--- src/rtl/slide_pkg.sv ---
// Shared state type, geometry constants and circular index helpers for the
// slideshow scheduler.
package slide_pkg;

  typedef enum logic [1:0] {
    IDLE  = 2'd0,
    SHOW  = 2'd1,
    PEND  = 2'd2,
    SLIDE = 2'd3
  } state_t;

  localparam logic [22:0] RANGE_ADDR_IMG = 23'd768000;
  localparam int          MAX_IMG        = 21;
  localparam int          H_RES          = 800;
  localparam int          SLIDE_STEP     = 40;

  // Indices wrap over the effective image count n (n >= 1 when used).
  function automatic logic [4:0] nextIdx(input logic [4:0] idx, input logic [4:0] n);
    return (idx == n - 5'd1) ? 5'd0 : idx + 5'd1;
  endfunction

  function automatic logic [4:0] prevIdx(input logic [4:0] idx, input logic [4:0] n);
    return (idx == 5'd0) ? n - 5'd1 : idx - 5'd1;
  endfunction

endpackage

--- src/rtl/img_addr_calc.sv ---
// Turns an image index into its SDRAM read window: product register, then
// base/max registers, giving two cycles of latency from the index.
module img_addr_calc
  import slide_pkg::*;
(
  input  logic        iCLK_33,
  input  logic        iRST,
  input  logic [4:0]  idx,
  output logic [23:0] baseAddr,
  output logic [23:0] maxAddr
);

  logic [23:0] prod;

  always_ff @(posedge iCLK_33 or posedge iRST) begin
    if (iRST) begin
      prod     <= '0;
      baseAddr <= '0;
      maxAddr  <= {1'b0, RANGE_ADDR_IMG};
    end else begin
      prod     <= {19'd0, idx} * {1'b0, RANGE_ADDR_IMG};
      baseAddr <= prod;
      maxAddr  <= prod + {1'b0, RANGE_ADDR_IMG};
    end
  end

endmodule

--- src/rtl/slide_sched.sv ---
// Frame-synchronous slideshow scheduler: owns current/target image indices,
// runs gesture-triggered slide transitions and drives both SDRAM read windows.
module slide_sched
  import slide_pkg::*;
(
  input  logic        iCLK_33,
  input  logic        iRST,
  input  logic [7:0]  iImg_Tot,
  input  logic        iLoad_Done,
  input  logic        iGest_E,
  input  logic        iGest_W,
  input  logic        iNew_Frame,
  input  logic        iEnd_Frame,
  output logic [23:0] oBase_Addr1,
  output logic [23:0] oMax_Addr1,
  output logic [23:0] oBase_Addr2,
  output logic [23:0] oMax_Addr2,
  output logic        oRd_Load,
  output logic [4:0]  oCur_Img,
  output logic [4:0]  oTgt_Img,
  output logic [9:0]  oShift,
  output logic        oDir,
  output logic        oBusy
);

  localparam logic [4:0] MAX_N     = 5'(MAX_IMG);
  localparam logic [9:0] STEP      = 10'(SLIDE_STEP);
  localparam logic [9:0] END_SHIFT = 10'(H_RES);

  state_t      state;
  logic [4:0]  cur;
  logic [4:0]  tgt;
  logic [4:0]  nEff;
  logic [9:0]  shift;
  logic        dir;
  logic [1:0]  startDly;
  logic        rdLoad;
  logic        canRun;
  logic        gestOne;
  logic        enterShow;

  always_comb begin
    nEff = (iImg_Tot > 8'(MAX_IMG)) ? MAX_N : iImg_Tot[4:0];
  end

  assign canRun    = iLoad_Done && (nEff != 5'd0);
  assign gestOne   = iGest_E ^ iGest_W;
  assign enterShow = canRun && iEnd_Frame && (state == IDLE);

  // Losing the image set (load dropped or count zero) parks the block in IDLE
  // from any state; otherwise every transition is gated by iEnd_Frame except
  // the gesture capture in SHOW.
  always_ff @(posedge iCLK_33 or posedge iRST) begin
    if (iRST) begin
      state <= IDLE;
      cur   <= '0;
      tgt   <= '0;
      shift <= '0;
      dir   <= 1'b0;
    end else if (!canRun) begin
      state <= IDLE;
      cur   <= '0;
      tgt   <= '0;
      shift <= '0;
      dir   <= 1'b0;
    end else begin
      case (state)
        IDLE: begin
          if (iEnd_Frame) begin
            state <= SHOW;
            cur   <= '0;
            tgt   <= nextIdx(5'd0, nEff);
          end
        end
        SHOW: begin
          tgt <= nextIdx(cur, nEff);
          if (gestOne && (nEff != 5'd1)) begin
            dir   <= iGest_E;
            state <= PEND;
          end
        end
        PEND: begin
          if (iEnd_Frame) begin
            tgt   <= dir ? prevIdx(cur, nEff) : nextIdx(cur, nEff);
            shift <= '0;
            state <= SLIDE;
          end
        end
        SLIDE: begin
          if (iEnd_Frame) begin
            if (shift + STEP == END_SHIFT) begin
              cur   <= tgt;
              tgt   <= nextIdx(tgt, nEff);
              shift <= '0;
              state <= SHOW;
            end else begin
              shift <= shift + STEP;
            end
          end
        end
        default: state <= IDLE;
      endcase
    end
  end

  // The start-up reload waits until the first address windows have settled.
  always_ff @(posedge iCLK_33 or posedge iRST) begin
    if (iRST) begin
      startDly <= '0;
      rdLoad   <= 1'b0;
    end else begin
      startDly <= {startDly[0], enterShow};
      rdLoad   <= iNew_Frame | startDly[1];
    end
  end

  img_addr_calc addrCur (
    .iCLK_33  (iCLK_33),
    .iRST     (iRST),
    .idx      (cur),
    .baseAddr (oBase_Addr1),
    .maxAddr  (oMax_Addr1)
  );

  img_addr_calc addrTgt (
    .iCLK_33  (iCLK_33),
    .iRST     (iRST),
    .idx      (tgt),
    .baseAddr (oBase_Addr2),
    .maxAddr  (oMax_Addr2)
  );

  assign oRd_Load = rdLoad;
  assign oCur_Img = cur;
  assign oTgt_Img = tgt;
  assign oShift   = shift;
  assign oDir     = dir;
  assign oBusy    = (state == PEND) || (state == SLIDE);

endmodule

--- config.mk ---
export PLATFORM = ihp-sg13g2
export DESIGN_NAME = slide_sched
export DESIGN_NICKNAME = d
export VERILOG_FILES = /design/src/rtl/slide_pkg.sv /design/src/rtl/img_addr_calc.sv /design/src/rtl/slide_sched.sv
export SDC_FILE = /design/constraint.sdc
export NUM_CORES = 1
export LEC_CHECK = 0
export BUFFER_PORTS_ARGS = -buffer_cell sg13g2_buf_2
export CAP_MARGIN = 0
export CORE_MARGIN = 24
export CORE_UTILIZATION = 59
export CTS_BUF_LIST = sg13g2_buf_16
export CTS_CLUSTER_SIZE = 8
export DETAILED_ROUTE_END_ITERATION = 10
export PLACE_DENSITY_LB_ADDON = 0.25
export SLEW_MARGIN = 10
export SYNTH_ARGS = -nofsm -noshare
export SYNTH_HDL_FRONTEND = slang
export SYNTH_HIERARCHICAL = 1
export SYNTH_SLANG_ARGS = --single-unit
--- constraint.sdc ---
create_clock -name iCLK_33 -period 2.9 [get_ports iCLK_33]
set_clock_uncertainty 0.05 [all_clocks]
set_input_delay 0.435 -clock iCLK_33 [delete_from_list [all_inputs] [get_ports iCLK_33]]
set_output_delay 0.435 -clock iCLK_33 [all_outputs]
set_load 0.005 [all_outputs]
## Yosys cells after proc, flatten, opt, wreduce, memory -nomap -nowiden

Cells that the tools add are included.

| operators by class | value |
|---|---|
| eq/ne operators | 16 |
| $mul | 2 |
| bitwise logic cells | 2 |
| mux-type cells | 32 |
| order comparisons | 1 |
| reduce and logical (&&, ||, !) cells | 14 |
| $add $sub $neg | 7 |

Operator list:

| cell | number |
|---|---|
| 5-bit two-way mux | 14 |
| 24-bit by 20-bit adder with 24-bit output, second input constant | 2 |
| 10-bit two-way mux | 4 |
| 5-bit by 9-bit multiplier with 13-bit output, second input constant | 2 |
| 10-bit one-hot mux with 2 select lines | 1 |
| 5-bit one-hot mux with 4 select lines | 1 |
| 3-bit != test, second input constant | 5 |
| 2-bit two-way mux | 6 |
| 10-bit by 6-bit adder with 10-bit output, second input constant | 1 |
| 5-bit by 1-bit adder with 5-bit output, second input constant | 2 |
| 10-bit == test, second input constant | 1 |
| 5-bit == test | 2 |
| 5-bit logical NOT | 2 |
| 5-bit one-hot mux with 2 select lines | 1 |
| 5-bit by 1-bit subtractor with 5-bit output, second input constant | 2 |
| 8-bit by 5-bit greater-than comparator with 1-bit output, second input constant | 1 |
| 2-bit one-hot mux with 4 select lines | 1 |
| 4-bit AND reduction | 2 |
| 3-bit by 1-bit != test with 1-bit output, second input constant | 2 |
| 5-bit by 1-bit != test with 1-bit output, second input constant | 1 |
| 5-bit AND reduction | 1 |
| 5-bit nonzero test | 1 |
| 2-bit == test, second input constant | 2 |
| 1-bit logical AND | 4 |
| other kinds (9) | 13 |

| word-level totals | value |
|---|---|
| output and inout bits | 119 |
| input bits | 15 |
| flip-flop bits (word level) | 126 |

## Logic depth before layout (Yosys ltp)

Gate-level depths: netlist of run 1.

| depth | value |
|---|---|
| depth in word-level cells | 9 |
| gate-level depth with buffers | 9 |

## By module

Netlist of run 1, hierarchy kept.

Modules (own cells, without submodules):

| module | cells each | instances | seq. area each (um^2) | area each (um^2) |
|---|---|---|---|---|
| img_addr_calc | 180 | 2 | 1910.6 | 3193.3 |
| slide_sched | 260 | 1 | 1126.7 | 3441.7 |

## Least setup slack after synthesis of run 1

Ideal clock, no wire load.

| path | value |
|---|---|
| path kind | input -> register |
| start point | input port iImg_Tot[5] |
| end point | register tgt[1] (netlist: oTgt_Img[1]) |
| arrival | 1485 ps |
| required time | 2726 ps |
| stages | 7 |
| buffers on the path | 0 |
| slack | 1241 ps |
| path through | nor3_2 > nand4_1 > or2_1 > a221oi_1 > a21oi_2 > a221oi_1 > o21ai_1 |

| on the way | value |
|---|---|
| word-level cells in the longest chain between the ends | 9 |
| elaborated cells on any way between the ends | 21 |
| classes of those cells | add/sub: 1; order compare: 1; eq/ne: 6; mux: 10; reduce/logical: 3 |

RTL lines:

| what | RTL line | source |
|---|---|---|
| from (decl) | slide_sched.sv:8 | `input logic [7:0] iImg_Tot,` |
| 8-bit by 5-bit greater-than comparator with 1-bit output * | slide_sched.sv:43 | `nEff = (iImg_Tot > 8'(MAX_IMG)) ? MAX_N : iImg_Tot[4:0];` |
| 5-bit two-way mux * | slide_sched.sv:43 |  |
| 5-bit by 1-bit subtractor with 5-bit output | slide_pkg.sv:19, slide_pkg.sv:23 |  |
| 5-bit == test | slide_pkg.sv:19 | `return (idx == n - 5'd1) ? 5'd0 : idx + 5'd1;` |
| 5-bit two-way mux | slide_pkg.sv:19 |  |
| 5-bit two-way mux, on equally long branches | slide_sched.sv:91, slide_sched.sv:84 |  |
| 5-bit two-way mux, on equally long branches | slide_sched.sv:90, slide_sched.sv:83 |  |
| 5-bit one-hot mux with 4 select lines | slide_sched.sv:67 | `case (state)` |
| 5-bit two-way mux | slide_sched.sv:60 | `end else if (!canRun) begin` |
| to (signal assigned) | slide_sched.sv:72 | `tgt <= nextIdx(5'd0, nEff);` |
| to (signal assigned) | slide_sched.sv:76 | `tgt <= nextIdx(cur, nEff);` |
| to (signal assigned) | slide_sched.sv:93 | `tgt <= nextIdx(tgt, nEff);` |
| to (decl) | slide_sched.sv:32 | `logic [4:0] tgt;` |

Every way passes the cells marked *; elsewhere a longest branch is shown, timed or not. The select of a mux whose other input is x is not followed.
A chain may end at the register's enable or synchronous reset.

## Worst setup path in the final report of run 1

| path | value |
|---|---|
| start point | input port iImg_Tot[4] |
| end point | register tgt[1] (netlist: oTgt_Img[1]) |

| on the way | value |
|---|---|
| word-level cells in the longest chain between the ends | 9 |
| elaborated cells on any way between the ends | 21 |
| classes of those cells | add/sub: 1; order compare: 1; eq/ne: 6; mux: 10; reduce/logical: 3 |

RTL lines:

| what | RTL line |
|---|---|
| 8-bit by 5-bit greater-than comparator with 1-bit output | slide_sched.sv:43 |
| 5-bit two-way mux * | slide_sched.sv:43 |
| 5-bit by 1-bit subtractor with 5-bit output | slide_pkg.sv:19, slide_pkg.sv:23 |
| 5-bit == test | slide_pkg.sv:19 |
| 5-bit two-way mux | slide_pkg.sv:19 |
| 5-bit two-way mux, on equally long branches | slide_sched.sv:91, slide_sched.sv:84 |
| 5-bit two-way mux, on equally long branches | slide_sched.sv:90, slide_sched.sv:83 |
| 5-bit one-hot mux with 4 select lines | slide_sched.sv:67 |
| 5-bit two-way mux | slide_sched.sv:60 |

Marked as above.

==> results of run 1 <==
[worst max path at each step]
stage / startpoint / depth (start not counted) / to / slack (ps)
after CTS: iImg_Tot[4] / 9 / oTgt_Img[1]$_DFFE_PP0P_ / 1110
final: iImg_Tot[4] / 9 / oTgt_Img[1]$_DFFE_PP0P_ / 1060
after floorplan: iImg_Tot[5] / 7 / oTgt_Img[1]$_DFFE_PP0P_ / 1240
after global placement: iImg_Tot[4] / 9 / oTgt_Img[1]$_DFFE_PP0P_ / 1000
after detailed placement: iImg_Tot[4] / 9 / oTgt_Img[1]$_DFFE_PP0P_ / 880
after global routing: iImg_Tot[4] / 9 / oTgt_Img[1]$_DFFE_PP0P_ / 940
[registers in the layout (all words and copies together), names as in the netlist, 5 cells and up]
| register | cells |
|---|---|
| addrCur/prod | 13 |
| addrCur/maxAddr | 13 |
| addrTgt/maxAddr | 13 |
| oCur_Img | 5 |
| oShift | 7 |
| addrTgt/baseAddr | 13 |
| addrCur/baseAddr | 13 |
| addrTgt/prod | 13 |
| oTgt_Img | 5 |
[stage by stage]
stage,power (uW),instances,worst slack (ps),hold WS (ps)
floorplan,2480,664,1240,134
global placement,2650,733,1000,146
detailed placement,2670,733,883,142
CTS,3950,761,1110,147
global route,4070,761,943,138
finish,3930,761,1060,146
[worst max-delay path, cell delays in order]
cell	delay [ps]
sg13g2_buf_2	70
sg13g2_buf_1	140
sg13g2_nand2_1	70
sg13g2_nand4_1	280
sg13g2_or2_1	180
sg13g2_a221oi_1	260
sg13g2_a21oi_2	160
sg13g2_a221oi_1	200
sg13g2_o21ai_1	90
[power by group]
group | internal [uW] | switching (uW) | total [uW]
logic | 199 | 251 | 450
registers | 2150 | 68.8 | 2220
clock network | 857 | 408 | 1260
[cell usage in the layout, fill, tap and decap left out, drive strengths merged, types with 8 or more instances in the layout]
master,n
or3,8
and2,14
nand2,28
nand4,9
nand2b,13
dfrbpq,101
xor2,12
nand3,26
o21ai,74
tielo,47
a21o,12
a21oi,34
nor2b,9
nor4,10
inv,58
a221oi,20
xnor2,30
nor3,22
nor2,47
buf,162
[layer usage]
metal	global-route usage [%]	wire length, um	vias up
Metal5	0	0	-
Metal4	0.231	852	0
Metal3	12.4	8430	181
Metal2	22.9	10600	2174
Metal1	-	-	2385
[layout make-up]
cell class	instances	area share, %
clock buffer	17	6.65
clock inverter	11	0.516
inverter	47	2.21
multi-input combinational	393	34.6
sequential	101	42.7
tie	47	2.94
timing repair buffer	145	10.4
[cells by family (layout without fill, tap and decap cells)]
logic type / after synthesis / in the layout / synth area share [%]
AND/OR/NAND/NOR: 204 / 204 / 19.2
AO/OA/AOI/OAI: 145 / 145 / 15.1
buffers and inverters: 123 / 220 / 8.60
flip-flops: 101 / 101 / 50.3
XOR/XNOR: 42 / 42 / 6.20
other: 3 / 47 / 0.222
multiplexers: 2 / 2 / 0.369
==> impl_metrics.tcl, run 1 <==
set metrics [dict create \
    synth_most_common_cell "sg13g2_dfrbpq_1" \
    place.port_buffers 86 \
    synth.largest_area_cell "sg13g2_dfrbpq_1" \
    critical_path.startpoint_type "input pin" \
    status "complete, but fails checks" \
    post_route_cells_drive_above_1_share_pct 15.0 \
    grt_antenna_before_repair 0 \
    holdCritStartpoint "startDly[0]$_DFF_PP0_" \
    number_of_maximum_capacitance_constraint_violations 0 \
    final_antenna_net_count 0 \
    clock-sinks 101 \
    grt_max_degree 17 \
    maxClockFrequency_mhz 544 \
    timing_worst_slew_pin_value_ps 378 \
    finalMaxSlewViolations 0 \
    hold_depth 0 \
    min-delay-path-class "flip-flop to flip-flop" \
    final_hold_viol_count 0 \
    critical_path.reg2reg.endpoint "oTgt_Img[0]$_DFFE_PP0P_" \
    die_w_um 177 \
    cp-end-kind "flip-flop" \
    tap_cells 0 \
    ys_warn_count 5 \
    worst-r2r-setup-slack_ps 1230 \
    worst-endpoint-arrival_ps 1870 \
    fin_util_pct 72.3 \
    globalplace.congestion 0.536 \
    period_share_pct 63.4 \
    final_area_sq_um 11600 \
    power.density_nw_per_um2 339 \
    clock_tree_from_tritoncts "done" \
    n_fill_cell 708 \
    ff2ff_path_depth 7 \
    total_leakage_power_uw 0.356 \
    netlist_top_cells_area "sg13g2_dfrbpq_1, sg13g2_o21ai_1, sg13g2_buf_1" \
    placement.cell_area_sq_um 10800 \
    initialDrtViolationCount 416 \
    reg2reg_from "oCur_Img[0]$_DFFE_PP0P_" \
    cts-root-to-sink-buffers 2 \
    path_class "input pin to flip-flop" \
    pins_over_their_fanout_limit 1 \
    first_global_vias 4714 \
    die_height_um 177 \
    layout.nets 767 \
    via_count 4740 \
    synth_seq_area_share_pct 50.3 \
    cts_setup_buffers 0 \
    coreArea_sq_um 16000 \
    cts.repair.resized 0 \
    overflow 0 \
    ff_latch_area_sq_um 4950 \
    synthCells 620 \
    cts-buffers-inserted 17 \
    critical_path.max_fanout 8 \
    syn_area_sq_um 9830 \
    top_level_ports 134 \
    detail_route.wirelength_um 19900 \
    layout_min_cycle_time_ps 1840 \
    dieArea_sq_um 31400 \
    routed_wire_length_per_instance_um 26.2 \
    crit_required_ps 2930 \
    peakVddDrop_mv 6.54 \
    grt_pass1_wl_um 31400 \
    row_count 33 \
    rsz_0062_raised_after_global_routing "no" \
    cts-root-buf "sg13g2_buf_16" \
    clk_transition_reported_paths_ps 30 \
    ctsHoldBuffers 0 \
    post_synth_num_cell_types 34 \
    final_routed_drc_violation_total 0 \
    synth_seq_cells 101 \
    synthesis.area_per_instance_sq_um 15.9 \
    clkLatencyLatePin_ps 220 \
    ys_top_cells_by_count "sg13g2_dfrbpq_1, sg13g2_o21ai_1, sg13g2_buf_1, sg13g2_inv_1, sg13g2_nor2_1" \
    avgViaCountPerCell 6.23 \
    syn2layout_area_growth_pct 18.0 \
    detailedRoute.firstPassIterationCount 4 \
    violations "max-fanout violations" \
    effective_utilization_at_floorplan_pct 61.3 \
    antennaDiodeCount 0 \
    timing.hold.worst_endpoint "startDly[1]$_DFF_PP0_" \
    setup_viol 0 \
    ctsHtreeMaxLevel 4 \
    timing.max_slew.rel_slack_pct 84.9 \
    grt.total_usage_pct 8.58 \
    synth.top_cell.area_share_pct 50.3 \
    hpwlAfterDp_um 15300 \
    setup-tns-final_ps 0 \
    synth_top_flop_cell "sg13g2_dfrbpq_1" \
    multi_input_combinational_cell_area_sq_um 4010 \
]
No activity file was read; power rests on OpenSTA's default activity.
==> run 2, diff against run 1 <==
- CORE_UTILIZATION: 59 -> 55
- clock period: 2.9 -> 1.8 ns (I/O delays scaled with it)
==> impl_metrics.tcl, run 2 (synthesized netlist as in run 1, its figures left out) <==
set metrics [dict create \
    status "complete, but fails checks" \
    violations "max-fanout violations" \
    critical_path.n_buffers_inverters 2 \
    cts.repair.resized 0 \
    cts-buffers-inserted 17 \
    coreArea_sq_um 17100 \
    worst_path_max_delay_cell "sg13g2_nor4_1" \
    die_w_um 182 \
    worst_case_hold_slack_ps 143 \
    critical_path.max_fanout 8 \
    post_route_cells_drive_above_1_share_pct 15.3 \
    ctsHtreeMaxLevel 4 \
    pins_over_their_fanout_limit 1 \
    clock_tree_from_tritoncts "done" \
    detailedRoute.firstPassIterationCount 5 \
    setup_viol 0 \
    layout.nets 779 \
    top_level_ports 134 \
    layout_min_cycle_time_ps 1530 \
    final_common_cell "sg13g2_dfrbpq_1" \
    metal3_wirelength_um 8290 \
    initialDrtViolationCount 343 \
    gr-max-usage-layer "Metal2" \
    grt_pass1_wl_um 30600 \
    globalRoutemetal3Util_pct 11.8 \
    final.setup.worst_slack_ps 266 \
    cts_setup_buffers 0 \
    routed_wire_length_per_instance_um 25.2 \
    cp_slowest_stage_delay_ps 220 \
    timing_worst_slew_pin_value_ps 431 \
    path_class "input pin to flip-flop" \
    ctsHoldBuffers 0 \
    period_share_pct 85.2 \
    cp-end-kind "flip-flop" \
    overflow 0 \
    worst-endpoint-arrival_ps 1570 \
    metal2_length_um 10100 \
    crit_path_cell_trace "buf_2, buf_1, nor4_2, xnor2_1, or3_1, a22oi_1, a21oi_1, nor4_1, o21ai_1" \
    row_count 34 \
    timing.critical_path.max_delay_family "simple AND/OR/NAND/NOR gates" \
    hpwlAfterDp_um 15300 \
    rsz_0062_raised_after_global_routing "no" \
    detail_route.wirelength_um 19500 \
    first_global_vias 4584 \
    via_count 4797 \
    effective_utilization_at_floorplan_pct 57.3 \
    final_cell_mix "sg13g2_dfrbpq_1, sg13g2_buf_2, sg13g2_o21ai_1, sg13g2_buf_1, sg13g2_inv_1" \
    total_leakage_power_uw 0.417 \
    timing.max_slew.rel_slack_pct 82.8 \
    die_height_um 182 \
    clkLatencyLatePin_ps 210 \
    syn2layout_area_growth_pct 19.0 \
    routed-wl-metal4_um 1060 \
    number_of_maximum_capacitance_constraint_violations 0 \
    avgViaCountPerCell 6.21 \
    clock-sinks 101 \
    cts-root-buf "sg13g2_buf_16" \
    power.density_nw_per_um2 541 \
    worst-r2r-setup-slack_ps 380 \
    final_antenna_net_count 0 \
    cts-root-to-sink-buffers 2 \
    final_area_sq_um 11700 \
    clk_transition_reported_paths_ps 30 \
    finalMaxSlewViolations 0 \
    n_fill_cell 808 \
    final_routed_drc_violation_total 0 \
    placement.cell_area_sq_um 10900 \
    grt_antenna_before_repair 0 \
    critical_path.startpoint_type "input pin" \
    final_hold_viol_count 0 \
    grt.total_usage_pct 7.93 \
    dieArea_sq_um 33000 \
    setup-tns-final_ps 0 \
    grt_max_degree 17 \
    tap_cells 0 \
    metal4_usage_pct 0.323 \
    globalRoutemetal2Util_pct 20.7 \
    preCtsSetupSlack_ps 68.7 \
    maxClockFrequency_mhz 652 \
    crit_required_ps 1840 \
    peakVddDrop_mv 3.01 \
    antennaDiodeCount 0 \
    globalplace.congestion 0.538 \
    min-delay-path-class "flip-flop to flip-flop" \
    place.port_buffers 86 \
]
==> run 2: cell types whose count changed in the layout (fill, tap and decap cells not counted), sizes merged <==
cell and change:
buf +12
==> run 2: final timing paths <==
check                                   startpoint                              to  cells past startpoint
setup / recovery                       iImg_Tot[1]         oTgt_Img[4]$_DFFE_PP0P_                      9
hold / removal               startDly[0]$_DFF_PP0_           startDly[1]$_DFF_PP0_                      0
setup reg to reg           oTgt_Img[1]$_DFFE_PP0P_         oTgt_Img[4]$_DFFE_PP0P_                      7
hold reg to reg              startDly[0]$_DFF_PP0_           startDly[1]$_DFF_PP0_                      0
max in group asynchronous                     iRST  addrTgt/baseAddr[12]$_DFF_PP0_                      4
min in group asynchronous                     iRST         oCur_Img[0]$_DFFE_PP0P_                      2
==> run 2: layer usage <==
metal   part of all wire, %  up-vias
Metal5                0.087        -
Metal4                  5.4        4
Metal1                    -     2413
Metal3                   43      204
Metal2                   52     2176
==> run 2: metrics by stage <==
step,instances,power (uW),util [%]
5_1_grt,773,6560,68.2
2_1_floorplan,664,3990,-
3_5_place_dp,745,4300,63.3
4_1_cts,773,6370,68.2
3_3_place_gp,745,4280,63.3
6_report,773,6330,68.2
==> run 2: power by group <==
part,switching [uW],internal [uW]
Clock,665,1380
Sequential,110,3460
Combinational,393,324
Total,1170,5160
==> run 2: cell type report <==
type	instances	area (sq um)	share of cell area, %
clock buffers	17	771	6.60
clock inverters	11	59.9	0.512
inverters	47	256	2.19
multi-input cells	393	4010	34.3
flip-flops and latches	101	4950	42.3
tie cells	47	341	2.92
repair buffers	157	1300	11.1
==> run 2: worst register-to-register path: cells and delay by family, from the launching register on <==
family	cells	stage delay, ps
AO/OA/AOI/OAI	4	600
AND/OR/NAND/NOR	2	300
flip-flops	1	230
XOR/XNOR	1	120
